[src/rtl/mult_pkg.sv]
// Shared defaults and FSM state type for the multiplier datapath blocks.
package mult_pkg;

    localparam int PRODUCT_WIDTH = 8;
    localparam int ACC_WIDTH     = 12;
    localparam int ACC_COUNT     = 16;

    typedef enum logic {
        ACCUM = 1'b0,
        HOLD  = 1'b1
    } acc_state_t;

endpackage

[src/rtl/sat_adder.sv]
// Accumulator adder: clamps to all-ones on carry-out when ACC_SATURATE_EN is
// defined, otherwise wraps modulo 2^Width with overflow tied low.
module sat_adder #(
    parameter int Width = 12
) (
    input  logic [Width-1:0] a,
    input  logic [Width-1:0] b,
    output logic [Width-1:0] sum,
    output logic             overflow
);

`ifdef ACC_SATURATE_EN
    logic [Width:0] full;

    // Once the accumulator sits at all-ones, any nonzero addend carries out again,
    // so the clamp stays sticky without needing the previous overflow state.
    assign full     = {1'b0, a} + {1'b0, b};
    assign sum      = full[Width] ? {Width{1'b1}} : full[Width-1:0];
    assign overflow = full[Width];
`else
    assign sum      = a + b;
    assign overflow = 1'b0;
`endif

endmodule

[src/rtl/product_accumulator.sv]
// Sums Acc_Count products per frame and holds the result until consumed.
// Saturation versus wrap is selected in sat_adder by ACC_SATURATE_EN.
module product_accumulator
    import mult_pkg::*;
#(
    parameter int Product_Width = PRODUCT_WIDTH,
    parameter int Acc_Width     = ACC_WIDTH,
    parameter int Acc_Count     = ACC_COUNT
) (
    input  logic                             clk,
    input  logic                             rst_n,
    input  logic [Product_Width-1:0]         Product,
    input  logic                             in_valid,
    output logic                             in_ready,
    input  logic                             acc_clear,
    output logic [Acc_Width-1:0]             out_sum,
    output logic                             out_valid,
    input  logic                             out_ready,
    output logic                             out_overflow,
    output logic [$clog2(Acc_Count+1)-1:0]   sample_cnt
);

    localparam int CntWidth = $clog2(Acc_Count + 1);

    acc_state_t          state;
    logic [Acc_Width-1:0] acc;
    logic                 ovf_seen;
    logic [Acc_Width-1:0] add_sum;
    logic                 add_ovf;
    logic [CntWidth-1:0]  cnt_inc;

    sat_adder #(
        .Width(Acc_Width)
    ) u_sat_adder (
        .a        (acc),
        .b        (Acc_Width'(Product)),
        .sum      (add_sum),
        .overflow (add_ovf)
    );

    assign in_ready = (state == ACCUM);
    assign cnt_inc  = sample_cnt + CntWidth'(1);

    always_ff @(posedge clk or negedge rst_n) begin
        if (!rst_n) begin
            state        <= ACCUM;
            acc          <= '0;
            ovf_seen     <= 1'b0;
            sample_cnt   <= '0;
            out_sum      <= '0;
            out_valid    <= 1'b0;
            out_overflow <= 1'b0;
        end else begin
            case (state)
                ACCUM: begin
                    // A clear takes priority and drops any product offered alongside it.
                    if (acc_clear) begin
                        acc        <= '0;
                        ovf_seen   <= 1'b0;
                        sample_cnt <= '0;
                    end else if (in_valid) begin
                        if (cnt_inc == CntWidth'(Acc_Count)) begin
                            out_sum      <= add_sum;
                            out_overflow <= ovf_seen | add_ovf;
                            out_valid    <= 1'b1;
                            acc          <= '0;
                            ovf_seen     <= 1'b0;
                            sample_cnt   <= '0;
                            state        <= HOLD;
                        end else begin
                            acc        <= add_sum;
                            ovf_seen   <= ovf_seen | add_ovf;
                            sample_cnt <= cnt_inc;
                        end
                    end
                end
                HOLD: begin
                    if (out_ready) begin
                        out_valid <= 1'b0;
                        state     <= ACCUM;
                    end
                end
                default: state <= ACCUM;
            endcase
        end
    end

endmodule
[config.mk]
export PLATFORM = asap7
export DESIGN_NAME = product_accumulator
export DESIGN_NICKNAME = d
export VERILOG_FILES = /design/src/rtl/mult_pkg.sv /design/src/rtl/sat_adder.sv /design/src/rtl/product_accumulator.sv
export SDC_FILE = /design/constraint.sdc
export NUM_CORES = 1
export LEC_CHECK = 0
export BUFFER_PORTS_ARGS = -buffer_cell BUFx3_ASAP7_75t_R
export CAP_MARGIN = 20
export CORE_MARGIN = 1
export CORE_UTILIZATION = 25
export CORNER = TC
export CTS_CLUSTER_DIAMETER = 8
export CTS_CLUSTER_SIZE = 16
export DETAILED_ROUTE_END_ITERATION = 8
export HOLD_SLACK_MARGIN = 12.0
export SLEW_MARGIN = 25
export SYNTH_ARGS = -nofsm -noshare
export SYNTH_HDL_FRONTEND = slang
export SYNTH_HIERARCHICAL = 1
export SYNTH_MINIMUM_KEEP_SIZE = 0
export SYNTH_SLANG_ARGS = --single-unit
[constraint.sdc]
# times in ps, capacitances in fF
create_clock -name clk -period 360 [get_ports clk]
set_input_delay 18 -clock clk [delete_from_list [all_inputs] [get_ports clk]]
set_output_delay 18 -clock clk [all_outputs]
set_load 1 [all_outputs]
==> metrics.md, run 1 <==
| Metric | Value |
|---|---|
| NumNets Final | between 300 and 400 |
| Clock Skews | ~3.7 ps |
| Period utilization | between 90% and 100% |
| Avg Synthesized Cell Area | 0.1368 um2 |
| WL M3 | between 200 and 300 um |
| Share of post-route cells with drive strength above 1 | 41.08% |
| Final Slew Violations | 0 |
| Core Area | roughly 120 um2 |
| Final setup vio count | 0 |
| GPL Wtd Cong | ~0.55 |
| Largest net degree at the start of global routing | 34 |
| Chip Width | between 10 and 15 um |
| DRT M2 WL | 240 um |
| Antenna-violating nets left | 0 |
| Clock Pin Slew Worst Setup and Hold Paths | 21 ps |
| Resized Gates After CTS | 0 |
| Final HPWL DP | around 420 um |
| Cell Rows | 41 |
| Crit-path max FO | 4 |
| Top cell type's share of synthesized area | around two fifths |
| CTS buffer count | 5 |
| Yosys top cell by area | DFFASRHQNx1 |
| Yosys cell types | 33 |
| First-pass iteration count of the detailed router | 4 |
| Post-route minimum period | roughly 350 ps |
| Status | finished, final reports clean |
| Required time of the critical path | roughly 400 ps |
| Number of diodes | 0 |
| Dpl cells | around 380 |
| Synth-to-Final Area Change | 24.72% |
| Max VDD drop | between 0.002 and 0.003 V |
| Number of global-route vias before repair | roughly 2k |
| Overall Global Routing Usage | under 10% |
| Element type at the critical path end | flip-flop |
| Sequential Area | around 13 um2 |
| Most area-consuming cells after synthesis | DFFASRHQNx1 40%, OA21x2 8.1%, XOR2x2 7.1% |
| Slew @ Worst Pin | approximately 150 ps |
| Non-Filler Instances | 396 |
| RSZ-0062 raised after global routing | no |
| Top Ports | 33 |
| Port Buffer Count | 32 |
| First-pass GRT wire length | about 930 um |
| Synthesized area | approximately 32 um2 |
| Leakage | roughly 30 nW |
| Startpoint types | flip-flop |
| Most instantiated cells after synthesis | 36 x INVx1, 33 x DFFASRHQNx1, 25 x OA21x2 |
| Root buffer cell | BUFx4 |
| Worst skew pair latency | 56 ps |
| Routed via count | around 2.2k |
| Mapped Cells | ~230 |
| Most numerous cell in the Yosys netlist | INVx1 |
| Fillcell total | approximately 630 |
| Setup CP Type | flip-flop to flip-flop |
| Starting density of the core | 25.54% |
| Sum of negative setup slack | 0 ps |
| Seq cells post-synth | 33 |
| Die area | roughly 180 um2 |
| CTS max path bufs | 2 |
| Global route total overflow | 0 |
| Total wire length | roughly 580 um |
| Ys async rst share | 100.0% |
| Register area share after synthesis | 39.58% |
| Clk sink count | 33 |
| Final hold vios | 0 |
| DRT iter0 DRCs | 16 |
| M4 Wirelength | 34 um |
| Footprint of the multi-input gates | around 16 um2 |
| Critical Path AT | about 380 ps |
| Residual DRC | 0 |
| CTS tree | done |
| Vias per std cell | 5.482 |
| Hold Path Class | input pin to asynchronous set/reset pin |
| Max frequency | just under 3000 MHz |
| Htree depth | 2 |
| Drt wl/cell | 1.455 um |
| Ys flop type | DFFASRHQNx1 |
| Yosys Warn Count | 33 |
| Die Ht | roughly 13 um |
| Worst slew margin | a little over half |
| Pwr Density | ~11000 nW/um2 |
| Max cap viols | 0 |
## flip-flops by register name, indices dropped and copies added (netlist names)
register / cells
acc: 12
out_valid: 1
sample_cnt: 5
state: 1
out_sum: 12
out_overflow: 1
ovf_seen: 1
## report_power, final
group / leakage [nW] / total (W) / internal [W] / switching [W]
combinational: 23.6 / 0.000219 / 0.000121 / 0.0000975
sequential: 5.87 / 0.000122 / 0.000112 / 0.00000965
clock: 1.38 / 0.0000935 / 0.0000551 / 0.0000384
## metrics by stage
step / setup WS (ps) / total power (W) / hold WS (ps) / util [%] / area, um2
6_report: 14.89 / 0.0004343 / 15.10 / 31.86 / 39.42
3_5_place_dp: 15.68 / 0.0003418 / 31.87 / 30.41 / 37.63
2_1_floorplan: 19.76 / 0.0003193 / -3.163 / - / 33.40
3_3_place_gp: 20.58 / 0.0003399 / 31.34 / 30.41 / 37.63
5_1_grt: 5.916 / 0.0004507 / 13.65 / 31.86 / 39.42
4_1_cts: 14.03 / 0.0004370 / 13.30 / 31.86 / 39.42
## routing by layer
metal  vias to the layer above  track usage (%)  part of all wire [%]
M7                           -                0                     0
M6                           0                0                     0
M5                           0            1.818                   3.6
M4                          20            1.821                   5.9
M3                          81            7.861                    49
M2                        1210            8.875                    42
M1                         860                -                     -
## placed cells by master (no fill, tap or decap), types with 8 or more instances in the layout
master,Yosys,routed
DFFASRHQNx1,33,33
BUFx3,0,34
XOR2x2,14,14
TIEHIx1,1,33
BUFx2,6,10
AND3x1,15,15
TIELOx1,2,11
INVx1,36,36
AND2x2,13,13
OA21x2,25,25
MAJx2,8,8
AO21x1,20,20
NAND2x1,16,16
## kinds of logic (layout without fill, tap and decap cells)
family	Yosys count	in the layout	synth area share, %
flops	33	33	39.58
other cells	3	44	0.4151
compound gates	59	59	19.83
fa+ha+maj	9	9	3.967
simple gates	59	59	16.70
xor+xnor	21	21	10.75
buf+inv	47	89	8.764
## worst paths after layout
| kind | to | cells after the start | slack, ps | startpoint |
|---|---|---|---|---|
| max | acc[8]$_DFFE_PN0P_ | 11 | 15 | acc[0]$_DFFE_PN0P_ |
| max in group asynchronous | acc[0]$_DFFE_PN0P_ | 3 | 310 | rst_n |
| max reg2reg | acc[8]$_DFFE_PN0P_ | 11 | 15 | acc[0]$_DFFE_PN0P_ |
| min reg2reg | sample_cnt[2]$_DFFE_PN0P_ | 1 | 60 | sample_cnt[2]$_DFFE_PN0P_ |
| min | out_sum[7]$_DFFE_PN0P_ | 3 | 15 | rst_n |
| min in group clk | sample_cnt[4]$_DFFE_PN0P_ | 4 | 15 | in_valid |
## worst max-delay path, stage by stage (launching register included)
cell         delay, ps
DFFASRHQNx1         56
INVx1               12
AND2x2              23
FAx1                29
INVx1               17
OA211x2             39
OA21x2              31
OA31x2              24
AO21x1              22
XOR2x2              34
AND3x1              23
AO21x1              16
## layout make-up
class | instances | area share (%)
sequential | 33 | 31.73
tie | 44 | 4.882
tap | 82 | 6.065
timing repair buffer | 44 | 9.393
inverter | 37 | 4.142
multi-input combinational | 148 | 41.09
clock buffer | 8 | 2.700
## repair_timing
item,4_1_cts,5_1_grt
setup buffers,0,0
endpoints found under the hold margin,38,0
setup endpoints to repair,0,0
hold buffers,10,0
Power figures use the tool's default switching activity.
==> run 2: changes to the inputs <==
--- a/config.mk
+++ b/config.mk
@@ -8,12 +8,13 @@
 export BUFFER_PORTS_ARGS = -buffer_cell BUFx3_ASAP7_75t_R
 export CAP_MARGIN = 20
 export CORE_MARGIN = 1
-export CORE_UTILIZATION = 25
+export CORE_UTILIZATION = 45
 export CORNER = TC
 export CTS_CLUSTER_DIAMETER = 8
 export CTS_CLUSTER_SIZE = 16
 export DETAILED_ROUTE_END_ITERATION = 8
 export HOLD_SLACK_MARGIN = 12.0
+export PLACE_DENSITY = 0.66
 export SLEW_MARGIN = 25
 export SYNTH_ARGS = -nofsm -noshare
 export SYNTH_HDL_FRONTEND = slang
==> metrics.md, run 2 (same netlist as run 1, synthesis figures left out) <==
| Metric | Value |
|---|---|
| Final hold vios | 0 |
| Vias per std cell | ~5.7 |
| Most common cell after layout, fill and taps aside | INVx1 |
| Element type at the critical path end | flip-flop |
| Top Registers | acc: 12 flops, out_sum: 12 flops, sample_cnt: 5 flops |
| Number of diodes | 0 |
| Startpoint types | flip-flop |
| Residual DRC | 0 |
| Final HPWL DP | approximately 390 um |
| DRT M2 WL | between 200 and 250 um |
| Slew @ Worst Pin | 146.1 ps |
| R2r worst-path depth | 11 |
| Fin worst setup slack | 14.59 ps |
| Root buffer cell | BUFx2 |
| M4 Wirelength | between 30 and 40 um |
| CTS tree | done |
| Max frequency | roughly 2900 MHz |
| Critical Path AT | 381 ps |
| Crit-path max FO | 4 |
| WHS Path Cells | 4 |
| CTS buffer count | 5 |
| Clock Pin Slew Worst Setup and Hold Paths | around 30 ps |
| Htree depth | 2 |
| Worst slew margin | between 50% and 60% |
| RSZ-0062 raised after global routing | no |
| Cell Rows | 30 |
| Largest net degree at the start of global routing | 34 |
| Footprint of the multi-input gates | around 16 um2 |
| Die Ht | approximately 10 um |
| Worst slack, placed | 17.20 ps |
| Global route total overflow | 0 |
| Max VDD drop | ~0.0025 V |
| First-pass GRT wire length | 894 um |
| Status | finished, final reports clean |
| Routed via count | 2157 |
| Hold Path Class | input pin to flip-flop |
| Number of global-route vias before repair | about 2k |
| Post-CTS Setup Bufs | 0 |
| Share of post-route cells with drive strength above 1 | between 40% and 50% |
| Post-layout util | ~57% |
| Chip Width | 10.38 um |
| Post-route minimum period | approximately 350 ps |
| Clk sink count | 33 |
| WL M3 | between 200 and 300 um |
| Highest metal used | M5 |
| Setup CP Type | flip-flop to flip-flop |
| Sequential Area | roughly 13 um2 |
| NumNets Final | between 300 and 400 |
| Starting density of the core | between 40 and 50% |
| Worst skew pair latency | approximately 52 ps |
| Most frequent cells in the layout | 36 x INVx1, 35 x BUFx3, 33 x DFFASRHQNx1, 33 x TIEHIx1, 25 x OA21x2 |
| Pwr Density | 10780 nW/um2 |
| Sum of negative setup slack | 0 ps |
| Clock Skews | ~5.2 ps |
| Required time of the critical path | 395 ps |
| Final Slew Violations | 0 |
| Leakage | 30.85 nW |
| Resized Gates After CTS | 0 |
| Total wire length | 551 um |
| Max cap viols | 0 |
| CTS max path bufs | 2 |
| Top Ports | 33 |
| DRT iter0 DRCs | 12 |
| Port Buffer Count | 32 |
| GPL Wtd Cong | between 0.5 and 0.6 |
| Final setup vio count | 0 |
| First-pass iteration count of the detailed router | 2 |
| Period utilization | between 90% and 100% |
| Synth-to-Final Area Change | 22.51% |
| Overall Global Routing Usage | around 6.4% |
| Core Area | slightly below 70 um2 |
| Die area | around 110 um2 |
| Fillcell total | between 400 and 500 |
| Antenna-violating nets left | 0 |
| Drt wl/cell | 1.465 um |
## run 2: cell types whose count changed in the layout (fill, tap and decap cells not counted)
| cell | change |
|---|---|
| BUFx8 | -2 |
| BUFx4 | -5 |
| BUFx2 | +7 |
| BUFx10 | +1 |
| BUFx3 | +1 |
## run 2: layout make-up
cell class | instances | area share, %
Multi-Input combinational cell | 148 | 41.83
Sequential cell | 33 | 32.30
Inverter | 37 | 4.217
Tie cell | 44 | 4.970
Timing Repair Buffer | 46 | 9.977
Tap cell | 60 | 4.518
Clock buffer | 8 | 2.184
## run 2: repair_timing
action	in CTS	in global routing
setup endpoints to repair	0	0
hold buffers	10	1
hold endpoints to repair	39	1
## run 2: through the flow
step           std cells  hold WS [ps]  total power, W  area, um2
2_1_floorplan        272        -3.163       0.0003193      33.40
3_3_place_gp         357         31.34       0.0003387      37.08
3_5_place_dp         357         31.58       0.0003402      37.08
4_1_cts              375         12.08       0.0004182      38.65
5_1_grt              376         15.42       0.0004324      38.72
6_report             376         17.14       0.0004176      38.72
## run 2: power breakdown
part | switching (W) | internal [W]
logic | 0.0000974 | 0.000121
clock network | 0.0000378 | 0.0000400
registers | 0.00000928 | 0.000112
## run 2: worst max-delay path, cell delays in order, from the launching register on
cell	delay, ps
DFFASRHQNx1	59
INVx1	12
AND2x2	23
FAx1	28
INVx1	18
OA211x2	39
OA21x2	31
OA31x2	24
AO21x1	23
XOR2x2	34
AND3x1	23
AO21x1	16
## run 2: path summary, 6_finish.rpt
path / start / endpoint / slack, ps
worst min register to register: out_valid$_DFFE_PN0P_ / out_valid$_DFFE_PN0P_ / 59
worst min-delay path: Product[1] / out_sum[1]$_DFFE_PN0P_ / 17
max in group asynchronous: rst_n / acc[7]$_DFFE_PN0P_ / 309
worst max register to register: acc[0]$_DFFE_PN0P_ / acc[8]$_DFFE_PN0P_ / 15
min in group asynchronous: rst_n / state$_DFF_PN0_ / 17
worst max-delay path: acc[0]$_DFFE_PN0P_ / acc[8]$_DFFE_PN0P_ / 15
## run 2: per-layer routing
metal / global-route usage, % / up-vias
M1: - / 864
M2: 13.29 / 1191
M3: 13.10 / 80
M4: 1.934 / 22
M5: 2.631 / 0
M6: 0 / 0
M7: 0 / -
==> run 3: changes to the inputs <==
--- a/config.mk
+++ b/config.mk
@@ -13,8 +13,10 @@
 export CTS_CLUSTER_DIAMETER = 8
 export CTS_CLUSTER_SIZE = 16
 export DETAILED_ROUTE_END_ITERATION = 8
+export GPL_ROUTABILITY_DRIVEN = 0
 export HOLD_SLACK_MARGIN = 12.0
 export PLACE_DENSITY = 0.66
+export REMOVE_ABC_BUFFERS = 1
 export SLEW_MARGIN = 25
 export SYNTH_ARGS = -nofsm -noshare
 export SYNTH_HDL_FRONTEND = slang
==> metrics.md, run 3 (same netlist as run 1, synthesis figures left out) <==
| Metric | Value |
|---|---|
| Overall Global Routing Usage | 6.156% |
| Die Ht | between 10 and 15 um |
| R2r worst-path depth | 11 |
| Worst slew margin | a little over half |
| Crit-path max FO | 4 |
| CTS tree | done |
| Final HPWL DP | about 390 um |
| Drt wl/cell | 1.397 um |
| Starting density of the core | between 40% and 50% |
| Root buffer cell | BUFx2 |
| Most frequent cells in the layout | 37 x BUFx3, 36 x INVx1, 33 x DFFASRHQNx1, 33 x TIEHIx1, 25 x OA21x2 |
| Top Registers | acc: 12 flops, out_sum: 12 flops, sample_cnt: 5 flops |
| Htree depth | 2 |
| Cell Rows | 30 |
| Element type at the critical path end | flip-flop |
| Chip Width | between 10 and 15 um |
| Residual DRC | 0 |
| Antenna-violating nets left | 0 |
| Design Area, Final | around 39 um2 |
| Required time of the critical path | ~400 ps |
| CP delay by family, top | compound AO/OA/AOI/OAI gates |
| Port Buffer Count | 32 |
| R2r setup slk | 8 ps |
| First-pass GRT wire length | 870 um |
| Fin worst setup slack | ~7.5 ps |
| First-pass iteration count of the detailed router | 2 |
| Placed cell area | ~37 um2 |
| Final Slew Violations | 0 |
| Share of post-route cells with drive strength above 1 | between 40% and 50% |
| DRT M2 WL | ~210 um |
| Max cap viols | 0 |
| Global route total overflow | 0 |
| Fillcell total | around 390 |
| M4 Wirelength | between 30 and 40 um |
| Crit-path slowest cell | DFFASRHQNx1 |
| Critical Path AT | roughly 390 ps |
| Worst slack, placed | between 10 and 15 ps |
| Max VDD drop | roughly 0.0025 V |
| Top Ports | 33 |
| Slew @ Worst Pin | roughly 150 ps |
| Crit path to | acc[8]$_DFFE_PN0P_ |
| CP Depth | 11 |
| Buf/Inv on CP | 2 |
| Post-route minimum period | around 350 ps |
| Leakage | 30.70 nW |
| Post-layout util | between 50 and 60% |
| Status | finished, final reports clean |
| Pwr Density | approximately 10000 nW/um2 |
| DRT iter0 DRCs | 68 |
| Most common cell after layout, fill and taps aside | BUFx3 |
| CTS max path bufs | 2 |
| Sum of negative setup slack | 0 ps |
| RSZ-0062 raised after global routing | no |
| Largest net degree at the start of global routing | 34 |
| Resized Gates After CTS | 0 |
| WL M3 | approximately 260 um |
| Die area | roughly 110 um2 |
| Number of diodes | 0 |
| Clk sink count | 33 |
| Worst Setup SP | acc[0]$_DFFE_PN0P_ |
| Total wire length | 524 um |
| Routed via count | approximately 2.2k |
| Pwr Total | about 0.00040 W |
| Reg2reg start | acc[0]$_DFFE_PN0P_ |
| Number of global-route vias before repair | around 2.0k |
| Vias per std cell | around 6 |
| Clock Skews | about 4.5 ps |
| CP peak stage delay | just under 60 ps |
| Worst-path cell chain | INVx1 -> AND2x2 -> FAx1 -> INVx1 -> OA211x2 -> OA21x2 -> OA31x2 -> AO21x1 -> XOR2x2 -> AND3x1 -> AO21x1 |
| Clock Pin Slew Worst Setup and Hold Paths | between 20 and 30 ps |
| Synth-to-Final Area Change | 21.96% |
| CTS buffer count | 5 |
| R2r endpoint | acc[8]$_DFFE_PN0P_ |
| Final setup vio count | 0 |
| Hold Path Class | input pin to flip-flop |
| Period utilization | between 90% and 100% |
| Max frequency | 2837 MHz |
| NumNets Final | 330 |
| Startpoint types | flip-flop |
| Setup CP Type | flip-flop to flip-flop |
| Worst skew pair latency | between 50 and 60 ps |
| Core Area | 67.36 um2 |
| Final hold vios | 0 |
-- run 3: metrics by stage --
| stage | hold slack [ps] | std cells |
|---|---|---|
| global placement | 31.39 | 357 |
| detailed placement | 31.52 | 357 |
| finish | 16.86 | 375 |
| CTS | 12.54 | 372 |
| global route | 15.14 | 375 |
| floorplan | -3.163 | 262 |
-- run 3: area by class of cell --
type	instances	area (um2)	area share (%)
sequential	33	12.51	32.45
tap	60	1.750	4.539
tie	44	1.925	4.992
inverter	37	1.633	4.236
multi-input combinational	148	16.20	42.02
clock buffer	6	0.5686	1.475
timing repair buffer	47	3.966	10.29
-- run 3: worst register-to-register path, delay by kind of cell, from the launching register on --
| family | cells | stage delay, ps |
|---|---|---|
| xor+xnor | 1 | 35 |
| compound gates | 5 | 134 |
| flops | 1 | 59 |
| simple gates | 2 | 47 |
| buf+inv | 2 | 31 |
| fa+ha+maj | 1 | 30 |
-- run 3: worst min-delay path by stage --
stage,start,to,slack [ps],depth (start not counted)
finish,Product[1],out_sum[1]$_DFFE_PN0P_,17,4
global route,Product[1],out_sum[1]$_DFFE_PN0P_,15,4
CTS,Product[0],out_sum[0]$_DFFE_PN0P_,13,3
detailed placement,out_ready,state$_DFF_PN0_,32,2
global placement,out_ready,state$_DFF_PN0_,31,2
floorplan,rst_n,acc[0]$_DFFE_PN0P_,-3,0
-- run 3: power by group --
group / switching (W) / internal [W] / leakage, nW
Combinational: 0.0000968 / 0.000122 / 24.2
Sequential: 0.00000955 / 0.000112 / 5.87
Clock: 0.0000339 / 0.0000259 / 0.648
Total: 0.000140 / 0.000260 / 30.7
-- run 3: per-layer routing --
| layer | vias to the layer above | global-route usage (%) | share of wire, % |
|---|---|---|---|
| M4 | 22 | 1.897 | 6.3 |
| M2 | 1223 | 13.81 | 40 |
| M3 | 87 | 12.05 | 49 |
| M5 | 0 | 2.321 | 4.0 |
| M1 | 865 | - | - |
| M6 | 0 | 0 | 0 |
| M7 | - | 0 | 0 |
-- run 3: what timing repair did --
action                                  4_1_cts  5_1_grt
setup buffers                                 0        2
hold endpoints to repair                     36        1
hold buffers                                  9        1
endpoints found under the setup margin        0        1
